==> config.mk <==
export PLATFORM = asap7
export DESIGN_NAME = adc_delay_cal_sm
export DESIGN_NICKNAME = d
export VERILOG_FILES = /design/src/rtl/adc_delay_cal_sm.sv
export SDC_FILE = /design/constraint.sdc
export NUM_CORES = 1
export LEC_CHECK = 0
export BUFFER_PORTS_ARGS = -buffer_cell BUFx2_ASAP7_75t_R
export CAP_MARGIN = 40
export CORE_MARGIN = 1
export CORE_UTILIZATION = 64
export CORNER = TC
export CTS_BUF_LIST = BUFx8_ASAP7_75t_R
export DETAILED_ROUTE_END_ITERATION = 7
export GPL_TIMING_DRIVEN = 0
export PLACE_DENSITY = 0.95
export SYNTH_ARGS = -nofsm -noshare
export SYNTH_HDL_FRONTEND = slang
export SYNTH_SLANG_ARGS = --single-unit
export TNS_END_PERCENT = 1
==> constraint.sdc <==
# times in ps, capacitances in fF
create_clock -name clk -period 1990 [get_ports clk]
set_clock_uncertainty 10 [all_clocks]
set_input_delay 398 -clock clk [delete_from_list [all_inputs] [get_ports clk]]
set_output_delay 398 -clock clk [all_outputs]
set_load 1 [all_outputs]
==> src/rtl/adc_delay_cal_sm.sv <==
// adc_delay_cal_sm: sweeps all 32 data-delay taps, checks the ADC test pattern at each, loads the eye centre.
// Latency: cal_start to cal_done is 32*(SETTLE_CYCLES+CHECK_SAMPLES+2)+2 clk cycles; manual tap load takes 1 cycle.
// Backpressure: none; cal_start/manual_tap_wr are ignored while cal_busy, packed_adc_dat is sampled every cycle.
// Ports: clk/reset (sync, active-high); cal_start, manual_tap/manual_tap_wr and tap_default from software;
//        packed_adc_dat plus pattern_a/pattern_b for the compare; adc_buf_data_delay + adc_buf_delay_data_reset
//        to the delay block; cal_busy/cal_done/cal_fail status, pass_map and eye_start/eye_width results.
module adc_delay_cal_sm #(
    parameter int SETTLE_CYCLES = 64,
    parameter int CHECK_SAMPLES = 256,
    parameter int MIN_EYE       = 4
) (
    input  logic        clk,
    input  logic        reset,
    input  logic        cal_start,
    input  logic [25:0] packed_adc_dat,
    input  logic [11:0] pattern_a,
    input  logic [11:0] pattern_b,
    input  logic [4:0]  tap_default,
    input  logic [4:0]  manual_tap,
    input  logic        manual_tap_wr,
    output logic [4:0]  adc_buf_data_delay,
    output logic        adc_buf_delay_data_reset,
    output logic        cal_busy,
    output logic        cal_done,
    output logic        cal_fail,
    output logic [31:0] pass_map,
    output logic [4:0]  eye_start,
    output logic [5:0]  eye_width
);

    localparam logic [2:0] ST_IDLE   = 3'd0;
    localparam logic [2:0] ST_LOAD   = 3'd1;
    localparam logic [2:0] ST_SETTLE = 3'd2;
    localparam logic [2:0] ST_CHECK  = 3'd3;
    localparam logic [2:0] ST_NEXT   = 3'd4;
    localparam logic [2:0] ST_FINAL  = 3'd5;
    localparam logic [2:0] ST_DONE   = 3'd6;

    localparam int CNT_MAX = (SETTLE_CYCLES > CHECK_SAMPLES) ? SETTLE_CYCLES : CHECK_SAMPLES;
    localparam int CNT_W   = $clog2(CNT_MAX + 1);

    logic [2:0]       state;
    logic [4:0]       tap;
    logic [CNT_W-1:0] cnt;
    logic [23:0]      dat_q;       // {second sample, first sample}, over-range bits dropped
    logic             chk_vld_q;   // dat_q holds a word captured during CHECK
    logic             tap_fail_q;
    logic [4:0]       cur_start;
    logic [5:0]       cur_len;
    logic [4:0]       best_start;
    logic [5:0]       best_len;

    logic             ovr_unused;
    logic             word_bad;
    logic             pass_now;
    logic [4:0]       nxt_cur_start;
    logic [5:0]       nxt_cur_len;
    logic [4:0]       nxt_best_start;
    logic [5:0]       nxt_best_len;
    logic [5:0]       half_w;
    logic [4:0]       centre_tap;
    logic             eye_ok;

    assign ovr_unused = packed_adc_dat[13] ^ packed_adc_dat[0];
    assign cal_busy   = (state != ST_IDLE);
    assign word_bad   = (dat_q[11:0] != pattern_a) || (dat_q[23:12] != pattern_b);
    // In NEXT the last CHECK word is still in dat_q, so it is folded in here.
    assign pass_now   = !tap_fail_q && !(chk_vld_q && word_bad);

    // Run/best-window update for the tap finishing this cycle; also used to
    // produce the final result on the same edge as the last tap is recorded.
    always_comb begin
        nxt_cur_len    = pass_now ? (cur_len + 6'd1) : 6'd0;
        nxt_cur_start  = (pass_now && (cur_len == 6'd0)) ? tap : cur_start;
        nxt_best_start = best_start;
        nxt_best_len   = best_len;
        if (nxt_cur_len > best_len) begin
            nxt_best_start = nxt_cur_start;
            nxt_best_len   = nxt_cur_len;
        end
        half_w     = (nxt_best_len - 6'd1) >> 1;
        centre_tap = nxt_best_start + half_w[4:0];
        eye_ok     = (nxt_best_len >= 6'(MIN_EYE));
    end

    always_ff @(posedge clk) begin
        if (reset) begin
            state                    <= ST_IDLE;
            tap                      <= 5'd0;
            cnt                      <= '0;
            dat_q                    <= 24'd0;
            chk_vld_q                <= 1'b0;
            tap_fail_q               <= 1'b0;
            cur_start                <= 5'd0;
            cur_len                  <= 6'd0;
            best_start               <= 5'd0;
            best_len                 <= 6'd0;
            adc_buf_data_delay       <= 5'd0;
            adc_buf_delay_data_reset <= 1'b0;
            cal_done                 <= 1'b0;
            cal_fail                 <= 1'b0;
            pass_map                 <= 32'd0;
            eye_start                <= 5'd0;
            eye_width                <= 6'd0;
        end else begin
            adc_buf_delay_data_reset <= 1'b0;
            dat_q                    <= {packed_adc_dat[25:14], packed_adc_dat[12:1]};
            chk_vld_q                <= (state == ST_CHECK);
            case (state)
                ST_IDLE: begin
                    if (cal_start) begin
                        cal_done                 <= 1'b0;
                        cal_fail                 <= 1'b0;
                        pass_map                 <= 32'd0;
                        eye_start                <= 5'd0;
                        eye_width                <= 6'd0;
                        cur_start                <= 5'd0;
                        cur_len                  <= 6'd0;
                        best_start               <= 5'd0;
                        best_len                 <= 6'd0;
                        tap                      <= 5'd0;
                        // Strobe lands in the LOAD cycle with tap 0 on the bus.
                        adc_buf_data_delay       <= 5'd0;
                        adc_buf_delay_data_reset <= 1'b1;
                        state                    <= ST_LOAD;
                    end else if (manual_tap_wr) begin
                        adc_buf_data_delay       <= manual_tap;
                        adc_buf_delay_data_reset <= 1'b1;
                    end
                end
                ST_LOAD: begin
                    tap_fail_q <= 1'b0;
                    cnt        <= '0;
                    state      <= ST_SETTLE;
                end
                ST_SETTLE: begin
                    if (cnt == CNT_W'(SETTLE_CYCLES - 1)) begin
                        cnt   <= '0;
                        state <= ST_CHECK;
                    end else begin
                        cnt <= cnt + 1'b1;
                    end
                end
                ST_CHECK: begin
                    if (chk_vld_q && word_bad) begin
                        tap_fail_q <= 1'b1;
                    end
                    if (cnt == CNT_W'(CHECK_SAMPLES - 1)) begin
                        cnt   <= '0;
                        state <= ST_NEXT;
                    end else begin
                        cnt <= cnt + 1'b1;
                    end
                end
                ST_NEXT: begin
                    pass_map[tap] <= pass_now;
                    cur_start     <= nxt_cur_start;
                    cur_len       <= nxt_cur_len;
                    best_start    <= nxt_best_start;
                    best_len      <= nxt_best_len;
                    adc_buf_delay_data_reset <= 1'b1;
                    if (tap == 5'd31) begin
                        // Results and final strobe are registered here so they
                        // are presented during the FINAL cycle.
                        eye_start          <= nxt_best_start;
                        eye_width          <= nxt_best_len;
                        adc_buf_data_delay <= eye_ok ? centre_tap : tap_default;
                        cal_fail           <= !eye_ok;
                        state              <= ST_FINAL;
                    end else begin
                        tap                <= tap + 5'd1;
                        adc_buf_data_delay <= tap + 5'd1;
                        state              <= ST_LOAD;
                    end
                end
                ST_FINAL: begin
                    state <= ST_DONE;
                end
                ST_DONE: begin
                    cal_done <= 1'b1;
                    state    <= ST_IDLE;
                end
                default: begin
                    state <= ST_IDLE;
                end
            endcase
        end
    end

endmodule

==> metrics, run 1 <==
outcome completed; Slew Limit Fails 0; Slew HR 0.749; total power 0.000177 W; DR pass1 iterations 5; dpl hpwl 1.62 mm; first-pass GRT wire length 3.35 mm; adder-cell share of the synthesized area 0.00840; compound-cell area share of the yosys netlist 0.244; sequential share of the synthesized area 0.354; Final Hold Slack 56.9 ps; DR WL/cell 2.17 um; Final #Nets 947; simple-gate share of the synthesized area 0.248; Root Driver BUFx8; shortest period the worst path allows 959 ps; total wire length 2.13 mm; worst endpoint required time 2033 ps; Yosys cell types 41; leading cell type in the layout, fill and taps excluded BUFx2; post-synth top area cell DFFHQNx1; Mapped Area 95.5 um^2; Critical Path Sink Type register; vias in the first global route 6990; Initial Utilization 0.662; Setup CP Type in2reg; setup TNS 0 ps; largest family of logic cells by synthesized area simple AND/OR/NAND/NOR gates; critical path launch point type primary input; Iter 0 DRT Violations 260; IO Count 116; Final Hold Viols 0; ratio of final minimum period to clock period 0.482; most frequent cells in the layout BUFx2, DFFHQNx1, INVx1; post-CTS setup buffer count 0; post-synth net total 816; cells along the critical path BUFx2, XOR2x1, AND4x1, AND5x2, AO31x2, NAND2x2, MAJx2, OAI21x1, BUFx6f, OR2x4, AND2x2, XNOR2x2, AND2x2, FAx1, INVx1, FAx1, XNOR2x1, XNOR2x2, XNOR2x1, OA211x2, OA211x2; row cnt 44; Pleak 107 nW; post-CTS resize count 0; post-DR vias/cell 7.77; Setup-failing EPs final 0; slowest cell on the critical path AO31x2; Final Wtd Congestion 0.601; share of the synthesized area in the top cell type 0.354; gr usage total 0.131; Final ANT Viol Nets 0; # H-tree levels 4; clock input transition at the sequential cells of the worst setup and hold paths 13 ps; PwrDens 1610 nW/um^2; Vert. Die Dim 14.2 um; peak supply drop 526 uV; die area 202 um^2; Via Count 7602; register area 33.8 um^2; Layout area overhead 15.4%; Worst Tran Pin Value 80.4 ps; share of cells above drive strength 1 0.401; Synth area leaders DFFHQNx1, AND2x2, AOI21x1, AO221x1, OR3x1; CORE AREA 144 um^2; TritonCTS clock tree done; Syn Area/Cell 0.127 um^2; Max Buffers Root-to-Sink 2; unrepaired setup endpoints after global routing no; Syn Inst Count 750; Sink Count 116; dpl cell area 106 um^2; XOR/XNOR share of the synthesized area 0.0661; fin worst setup slack 1031 ps; DRC viols 0; grt total ovfl 0; DP Worst Slack 976 ps; Final Cell Area 110 um^2; total CTS buffers 17; max-capacitance violation count 0; FMAX 1040 MHz; multi-input logic area 54.1 um^2; PortBufs 112; Yosys Warn Count 1; crit-path max cell delay 42 ps; clock insertion delay at the later pin of the skew report 62 ps; Hold Buf Count CTS 0; largest net degree at the start of global routing 17; Worst Path Arrival 1002 ps; Hold Path Class reg2reg; fillcell total 638; Die X 14.2 um; Crit Path Max Fanout 10; n_diodes 0; Synth Register Bits 116
[synth_stat cells (all sizes together)]
cell type	instances
AOI211	1
OR3	51
AOI22	1
NAND2	37
OR5	2
NOR2	21
NAND3	2
FA	2
AO31	2
AOI21	44
OAI21	11
AND2	68
DFFHQN	116
AO221	31
BUF	49
AND5	3
XNOR2	9
AO32	1
AND3	28
INV	84
OR2	12
OA211	33
OA21	23
XOR2	29
AND4	14
AO21	45
OR4	17
NOR3	2
AO22	2
OAI22	7
MAJ	3
[power by group]
group | switching [W] | internal [W] | leakage [nW]
combinational | 0.0000216 | 0.0000190 | 76.5
sequential | 0.00000187 | 0.0000742 | 25.7
clock | 0.0000255 | 0.0000348 | 5.18
[critical path, delay by kind of cell]
kind	cells	cell delay, ps
and+or+nand+nor	6	158
xor gates and xnor gates	5	148
AOI/OAI and AO/OA	4	134
adders and majority gates	3	93
buffers and inverters	3	65
[routing by layer]
| layer | vias up | GRT usage | wire, um |
|---|---|---|---|
| M1 | 2835 | - | - |
| M7 | - | 0 | 0 |
| M4 | 91 | 0.0489 | 362 |
| M3 | 772 | 0.265 | 1050 |
| M5 | 3 | 0.0345 | 63 |
| M2 | 3901 | 0.291 | 652 |
| M6 | 0 | 0 | 2 |
[worst paths after layout]
path                                 to  depth (start not counted)  slack [ps]             startpoint
hold reg to reg   adc_buf_data_delay[2]                          2          57  adc_buf_data_delay[2]
hold / removal    adc_buf_data_delay[2]                          2          57  adc_buf_data_delay[2]
setup / recovery  adc_buf_data_delay[3]                         21        1031           pattern_a[2]
setup reg to reg  adc_buf_data_delay[3]                         20        1325               dat_q[2]
[sequential cells by signal, indices dropped and copies added, names as in the netlist]
signal                    cells
pass_map                     32
dat_q                        24
cnt                           9
best_len                      6
cur_len                       6
eye_width                     6
adc_buf_data_delay            5
best_start                    5
cur_start                     5
eye_start                     5
tap                           5
state                         3
adc_buf_delay_data_reset      1
cal_done                      1
cal_fail                      1
chk_vld_q                     1
tap_fail_q                    1
[kinds of logic (layout without fill, tap and decap cells)]
family	count (synthesis)	after routing
fa+ha+maj	5	5
compound gates	201	201
xor+xnor	38	38
simple gates	257	257
flops	116	116
buf+inv	133	274
[cell type report]
cell class              count  area share
plain buffers              49      0.0352
clock buffers              20      0.0318
clock inverters             9     0.00450
inverters                  84      0.0333
multi-input cells         501       0.491
flip-flops and latches    116       0.307
well taps                  88      0.0233
repair buffers            112      0.0741
[metrics by stage]
step,util,instances
after floorplan,-,750
after global placement,0.736,950
after detailed placement,0.736,950
after CTS,0.764,979
after global routing,0.764,979
final,0.764,979
(Power assumes the default switching activity.)
==> run 2: changes to the inputs <==
- CORE_UTILIZATION: 64 -> 53
- PLACE_DENSITY: 0.95 -> 0.89
- clock period: 1990 -> 880 ps (I/O delays scaled with it)
==> metrics, run 2 (synthesis gave the netlist of run 1 again) <==
Hold Buf Count CTS 0 (unchanged); ratio of final minimum period to clock period 0.837; FMAX 1360 MHz; PwrDens 3700 nW/um^2 (+130%); flop2flop setup slack 210 ps (-1115 ps); Critical Path Sink Type register; slowest cell on the critical path AO31x2; Final Hold Viols 0 (unchanged); worst hold path startpoint adc_buf_data_delay[2]; CORE AREA 177 um^2 (+23%); share of cells above drive strength 1 0.406 (+0.00537); utilization after layout 0.631 (-0.133); critical path launch point type primary input; reg2reg start dat_q[10]; vias in the first global route 6728 (-3.7%); biggest regs pass_map: 32 flops, dat_q: 24 flops, cnt: 9 flops; Final #Nets 947 (unchanged); Initial Utilization 0.539 (-0.123); Root Driver BUFx8; Die X 15.4 um (+8.5%); most frequent cells in the layout BUFx2, DFFHQNx1, INVx1; max-capacitance violation count 0 (unchanged); row cnt 49 (+11%); dpl hpwl 1.54 mm (-4.5%); setup TNS 0 ps (unchanged); Sink Count 116 (unchanged); Final Wtd Congestion 0.580 (-3.5%); Hold Path Class reg2reg; n_diodes 0 (unchanged); TritonCTS clock tree done; grt total ovfl 0 (unchanged); Reg2Reg Depth 20 (unchanged); cells along the critical path BUFx2, XOR2x1, AND4x1, AND5x2, AO31x2, NAND2x2, MAJx2, OAI21x1, BUFx6f, OR2x4, AND2x2, XNOR2x2, AND2x2, FAx1, INVx1, FAx1, XNOR2x1, XNOR2x2, XNOR2x1, OA211x2, OA211x2; Max Buffers Root-to-Sink 2 (unchanged); total CTS buffers 17 (unchanged); Biggest register pass_map; Vert. Die Dim 15.4 um (+8.5%); Worst R2R End adc_buf_data_delay[3]; crit-path max cell delay 45 ps (+2 ps); # H-tree levels 4 (unchanged); post-CTS resize count 0 (unchanged); PortBufs 112 (unchanged); unrepaired setup endpoints after global routing no; Final ANT Viol Nets 0 (unchanged); Setup-failing EPs final 0 (unchanged); largest net degree at the start of global routing 17 (unchanged); leading cell type in the layout, fill and taps excluded BUFx2; Pleak 108 nW (+0.65%); post-CTS setup buffer count 0 (unchanged); total power 0.000414 W (+130%); Iter 0 DRT Violations 258 (-0.77%); Worst Path Arrival 782 ps (-220 ps); Worst Tran Pin Value 79.4 ps (-0.997 ps); die area 238 um^2 (+18%); outcome completed; Crit Path Max Fanout 10 (unchanged); Slew HR 0.752 (+0.00312); first-pass GRT wire length 3.31 mm (-1.3%); Setup CP Type in2reg; peak supply drop 1470 uV (+180%); DR pass1 iterations 4 (-1); total wire length 2.09 mm (-2.0%); clock input transition at the sequential cells of the worst setup and hold paths 16 ps (+3 ps); IO Count 116 (unchanged); Layout area overhead 17.1%; worst endpoint required time 926 ps (-1108 ps); Largest register FFs 32 (unchanged); gr usage total 0.106 (-0.0250); Cells on Worst Hold Path 2 (unchanged); Via Count 7330 (-3.6%); DR WL/cell 2.10 um (-3.3%); shortest period the worst path allows 737 ps; DRC viols 0 (unchanged); clock insertion delay at the later pin of the skew report 66 ps (+3 ps); post-DR vias/cell 7.39 (-4.8%); Slew Limit Fails 0 (unchanged); hold endpoint adc_buf_data_delay[2]
-- run 2: worst max-delay path, delay by kind of cell --
kind	cells	cell delay [ps]
and+or+nand+nor	6	157
xor gates and xnor gates	5	147
AOI/OAI and AO/OA	4	137
adders and majority gates	3	94
buffers and inverters	3	66
-- run 2: how the worst max path moves through the flow --
stage                        startpoint               endpoint  slack [ps]  cells after the start
after floorplan            pattern_a[2]  adc_buf_data_delay[3]         136                     20
after global placement     pattern_a[2]  adc_buf_data_delay[3]          90                     21
after detailed placement  pattern_a[10]  adc_buf_data_delay[3]          86                     21
after CTS                  pattern_a[2]  adc_buf_data_delay[3]         147                     21
after global routing       pattern_a[2]  adc_buf_data_delay[3]         134                     21
final                      pattern_a[2]  adc_buf_data_delay[3]         143                     21
-- run 2: cell type report --
type                            instances  area (um^2)
Buffer                                 49         3.88
Clock buffer                           17         2.97
Clock inverter                         15         2.32
Inverter                               84         3.67
Tap cell                               98         2.86
Sequential cell                       116         33.8
Multi-Input combinational cell        501         54.1
Fill cell                             887         65.4
Timing Repair Buffer                  112         8.16
-- run 2: layer usage --
metal	GRT usage	vias up	wire (um)
M3	0.206	632	984
M1	-	2836	-
M4	0.0385	77	335
M2	0.246	3781	707
M6	0.00291	0	9
M5	0.0268	4	49
M7	0	-	0
-- run 2: where the power goes --
group	switching [W]	internal (W)
sequential	0.00000416	0.000167
combinational	0.0000483	0.0000430
clock	0.0000756	0.0000752
-- run 2: stage by stage --
stage	cell area, um^2	std cells	hold slack (ps)	worst slack, ps
3_3_place_gp	107	960	55.7	89.8
6_report	112	992	56.0	143
2_1_floorplan	95.5	750	54.3	136
5_1_grt	112	992	59.8	134
4_1_cts	112	992	56.6	147
3_5_place_dp	107	960	56.0	86.5
==> run 3: changes to the inputs <==
- clock period: 880 -> 605 ps (I/O delays scaled with it)
==> metrics, run 3 (synthesis gave the netlist of run 1 again) <==
n_diodes 0 (unchanged); Clock power frac 0.359 (-0.006); DRC viols 0 (unchanged); DR pass1 iterations 4 (unchanged); Vert. Die Dim 15.4 um (unchanged); clock input transition at the sequential cells of the worst setup and hold paths 16 ps (about the same); Final #Nets 959 (+1.3%); post-DR vias/cell 7.46 (+0.99%); DR WL/cell 2.08 um (-0.91%); clock insertion delay at the later pin of the skew report 64 ps (-2 ps); Layout area overhead 18.6%; fin worst setup slack -26.2 ps (-169 ps); sequential power share 0.414 (about the same); Final ANT Viol Nets 0 (unchanged); shortest period the worst path allows 631 ps; Crit Path Max Fanout 4 (-6); M2 Wirelength 732 um (+3.5%); gr usage total 0.107 (+0.00108); dpl hpwl 1.55 mm (+0.17%); vias in the first global route 6819 (+1.4%); leading cell type in the layout, fill and taps excluded BUFx2; row cnt 49 (unchanged); Root Driver BUFx8; largest net degree at the start of global routing 17 (unchanged); IO Count 116 (unchanged); CORE AREA 177 um^2 (unchanged); Max Buffers Root-to-Sink 2 (unchanged); ratio of final minimum period to clock period 1.04; peak supply drop 1780 uV (+21%); DR top layer M5; Hold Buf Count CTS 0 (unchanged); Critical Path Sink Type register; routed wl M4 305 um (-9.0%); Setup CP Type in2reg; Combinational Power Share 0.227 (+0.006); critical path launch point type primary input; Die X 15.4 um (unchanged); Hold Path Class reg2reg; most frequent cells in the layout BUFx2, DFFHQNx1, INVx1; worst endpoint required time 651 ps (-275 ps); Sw Ratio 0.300 (-0.00945); Biggest register pass_map; unrepaired setup endpoints after global routing yes; Slew HR 0.751 (-0.00118); Final Hold Viols 0 (unchanged); Sink Count 116 (unchanged); FMAX 1580 MHz; fillcell total 842 (-5.1%); biggest regs pass_map: 32 flops, dat_q: 24 flops, cnt: 9 flops; Final Hold Slack 56.2 ps (+0.197 ps); Largest register FFs 32 (unchanged); M3 wire length 996 um (+1.2%); total CTS buffers 17 (unchanged); Worst Tran Pin Value 79.8 ps (+0.378 ps); Pleak 112 nW (+3.9%); first-pass GRT wire length 3.31 mm (+0.18%); Int Power 0.000421 W (+48%); total wire length 2.09 mm (+0.29%); grt total ovfl 0 (unchanged); # H-tree levels 4 (unchanged); outcome finished, violations left; TritonCTS clock tree done; Slew Limit Fails 0 (unchanged); PortBufs 112 (unchanged); die area 238 um^2 (unchanged); Initial Utilization 0.539 (unchanged); PwrDens 5320 nW/um^2 (+44%); NetSw 0.000181 W (+41%); share of cells above drive strength 1 0.414 (+0.00787); Iter 0 DRT Violations 284 (+10%); Via Count 7492 (+2.2%); Worst Path Arrival 677 ps (-106 ps); total power 0.000602 W (+46%); Setup-failing EPs final 1 (+1); max-capacitance violation count 0 (unchanged); failing checks setup timing; Final Wtd Congestion 0.574 (-1.1%)
run 3: area by class of cell:
class,count,area [um^2],area share
Buffer,49,3.88,0.0343
Clock buffer,18,3.15,0.0278
Clock inverter,14,1.49,0.0131
Inverter,84,3.67,0.0325
Multi-Input combinational cell,501,54.3,0.479
Sequential cell,116,33.8,0.299
Tap cell,98,2.86,0.0252
Timing Repair Buffer,124,10.1,0.0889
run 3: routing by layer:
metal	vias to the layer above	GRT usage
M1	2865	-
M2	3873	0.249
M3	669	0.211
M4	85	0.0365
M5	0	0.0269
M6	0	0
M7	-	0
run 3: metrics by stage:
stage | setup TNS (ps) | std cells | cell area, um^2 | worst slack (ps) | util
finish | -26.2 | 1004 | 113 | -26.2 | 0.639
global route | -37.1 | 1004 | 113 | -37.1 | 0.639
CTS | -23.6 | 1004 | 113 | -23.6 | 0.638
detailed placement | -332 | 960 | 107 | -128 | 0.602
global placement | -328 | 960 | 107 | -126 | 0.602
floorplan | -151 | 750 | 95.7 | -82.4 | -
run 3: repair_timing:
item                       CTS  global route
pin swaps                   27             0
gates resized for setup     22             2
cloned                       0             0
setup endpoints to repair    2             2
setup buffers               12             0
run 3: critical path, stage by stage:
cell	delay, ps
BUFx2	16
XOR2x2	31
AND4x1	29
AND2x2	25
AND5x1	42
OA21x2	24
OAI21x1	18
OAI21x1	23
BUFx6f	23
OR2x6	21
AND2x4	18
XNOR2x2	36
AND2x4	20
FAx1	19
INVx1	20
FAx1	31
XNOR2x1	32
XNOR2x2	39
XNOR2x1	21
OA211x2	32
OA211x2	32
run 3: worst paths after layout:
check,slack (ps),to,startpoint,cells past startpoint
hold reg to reg,56,adc_buf_data_delay[2],adc_buf_data_delay[2],2
setup / recovery,-26,adc_buf_data_delay[3],pattern_b[10],21
setup reg to reg,-20,adc_buf_data_delay[3],cur_len[0],20
hold / removal,56,adc_buf_data_delay[2],adc_buf_data_delay[2],2
run 3: power groups by stage:
stage	Clock [W]	Combinational [W]	Sequential, W
floorplan	0	0.000105	0.000256
global placement	0	0.000131	0.000257
detailed placement	0	0.000132	0.000257
CTS	0.000217	0.000136	0.000250
global route	0.000225	0.000143	0.000250
finish	0.000216	0.000137	0.000249
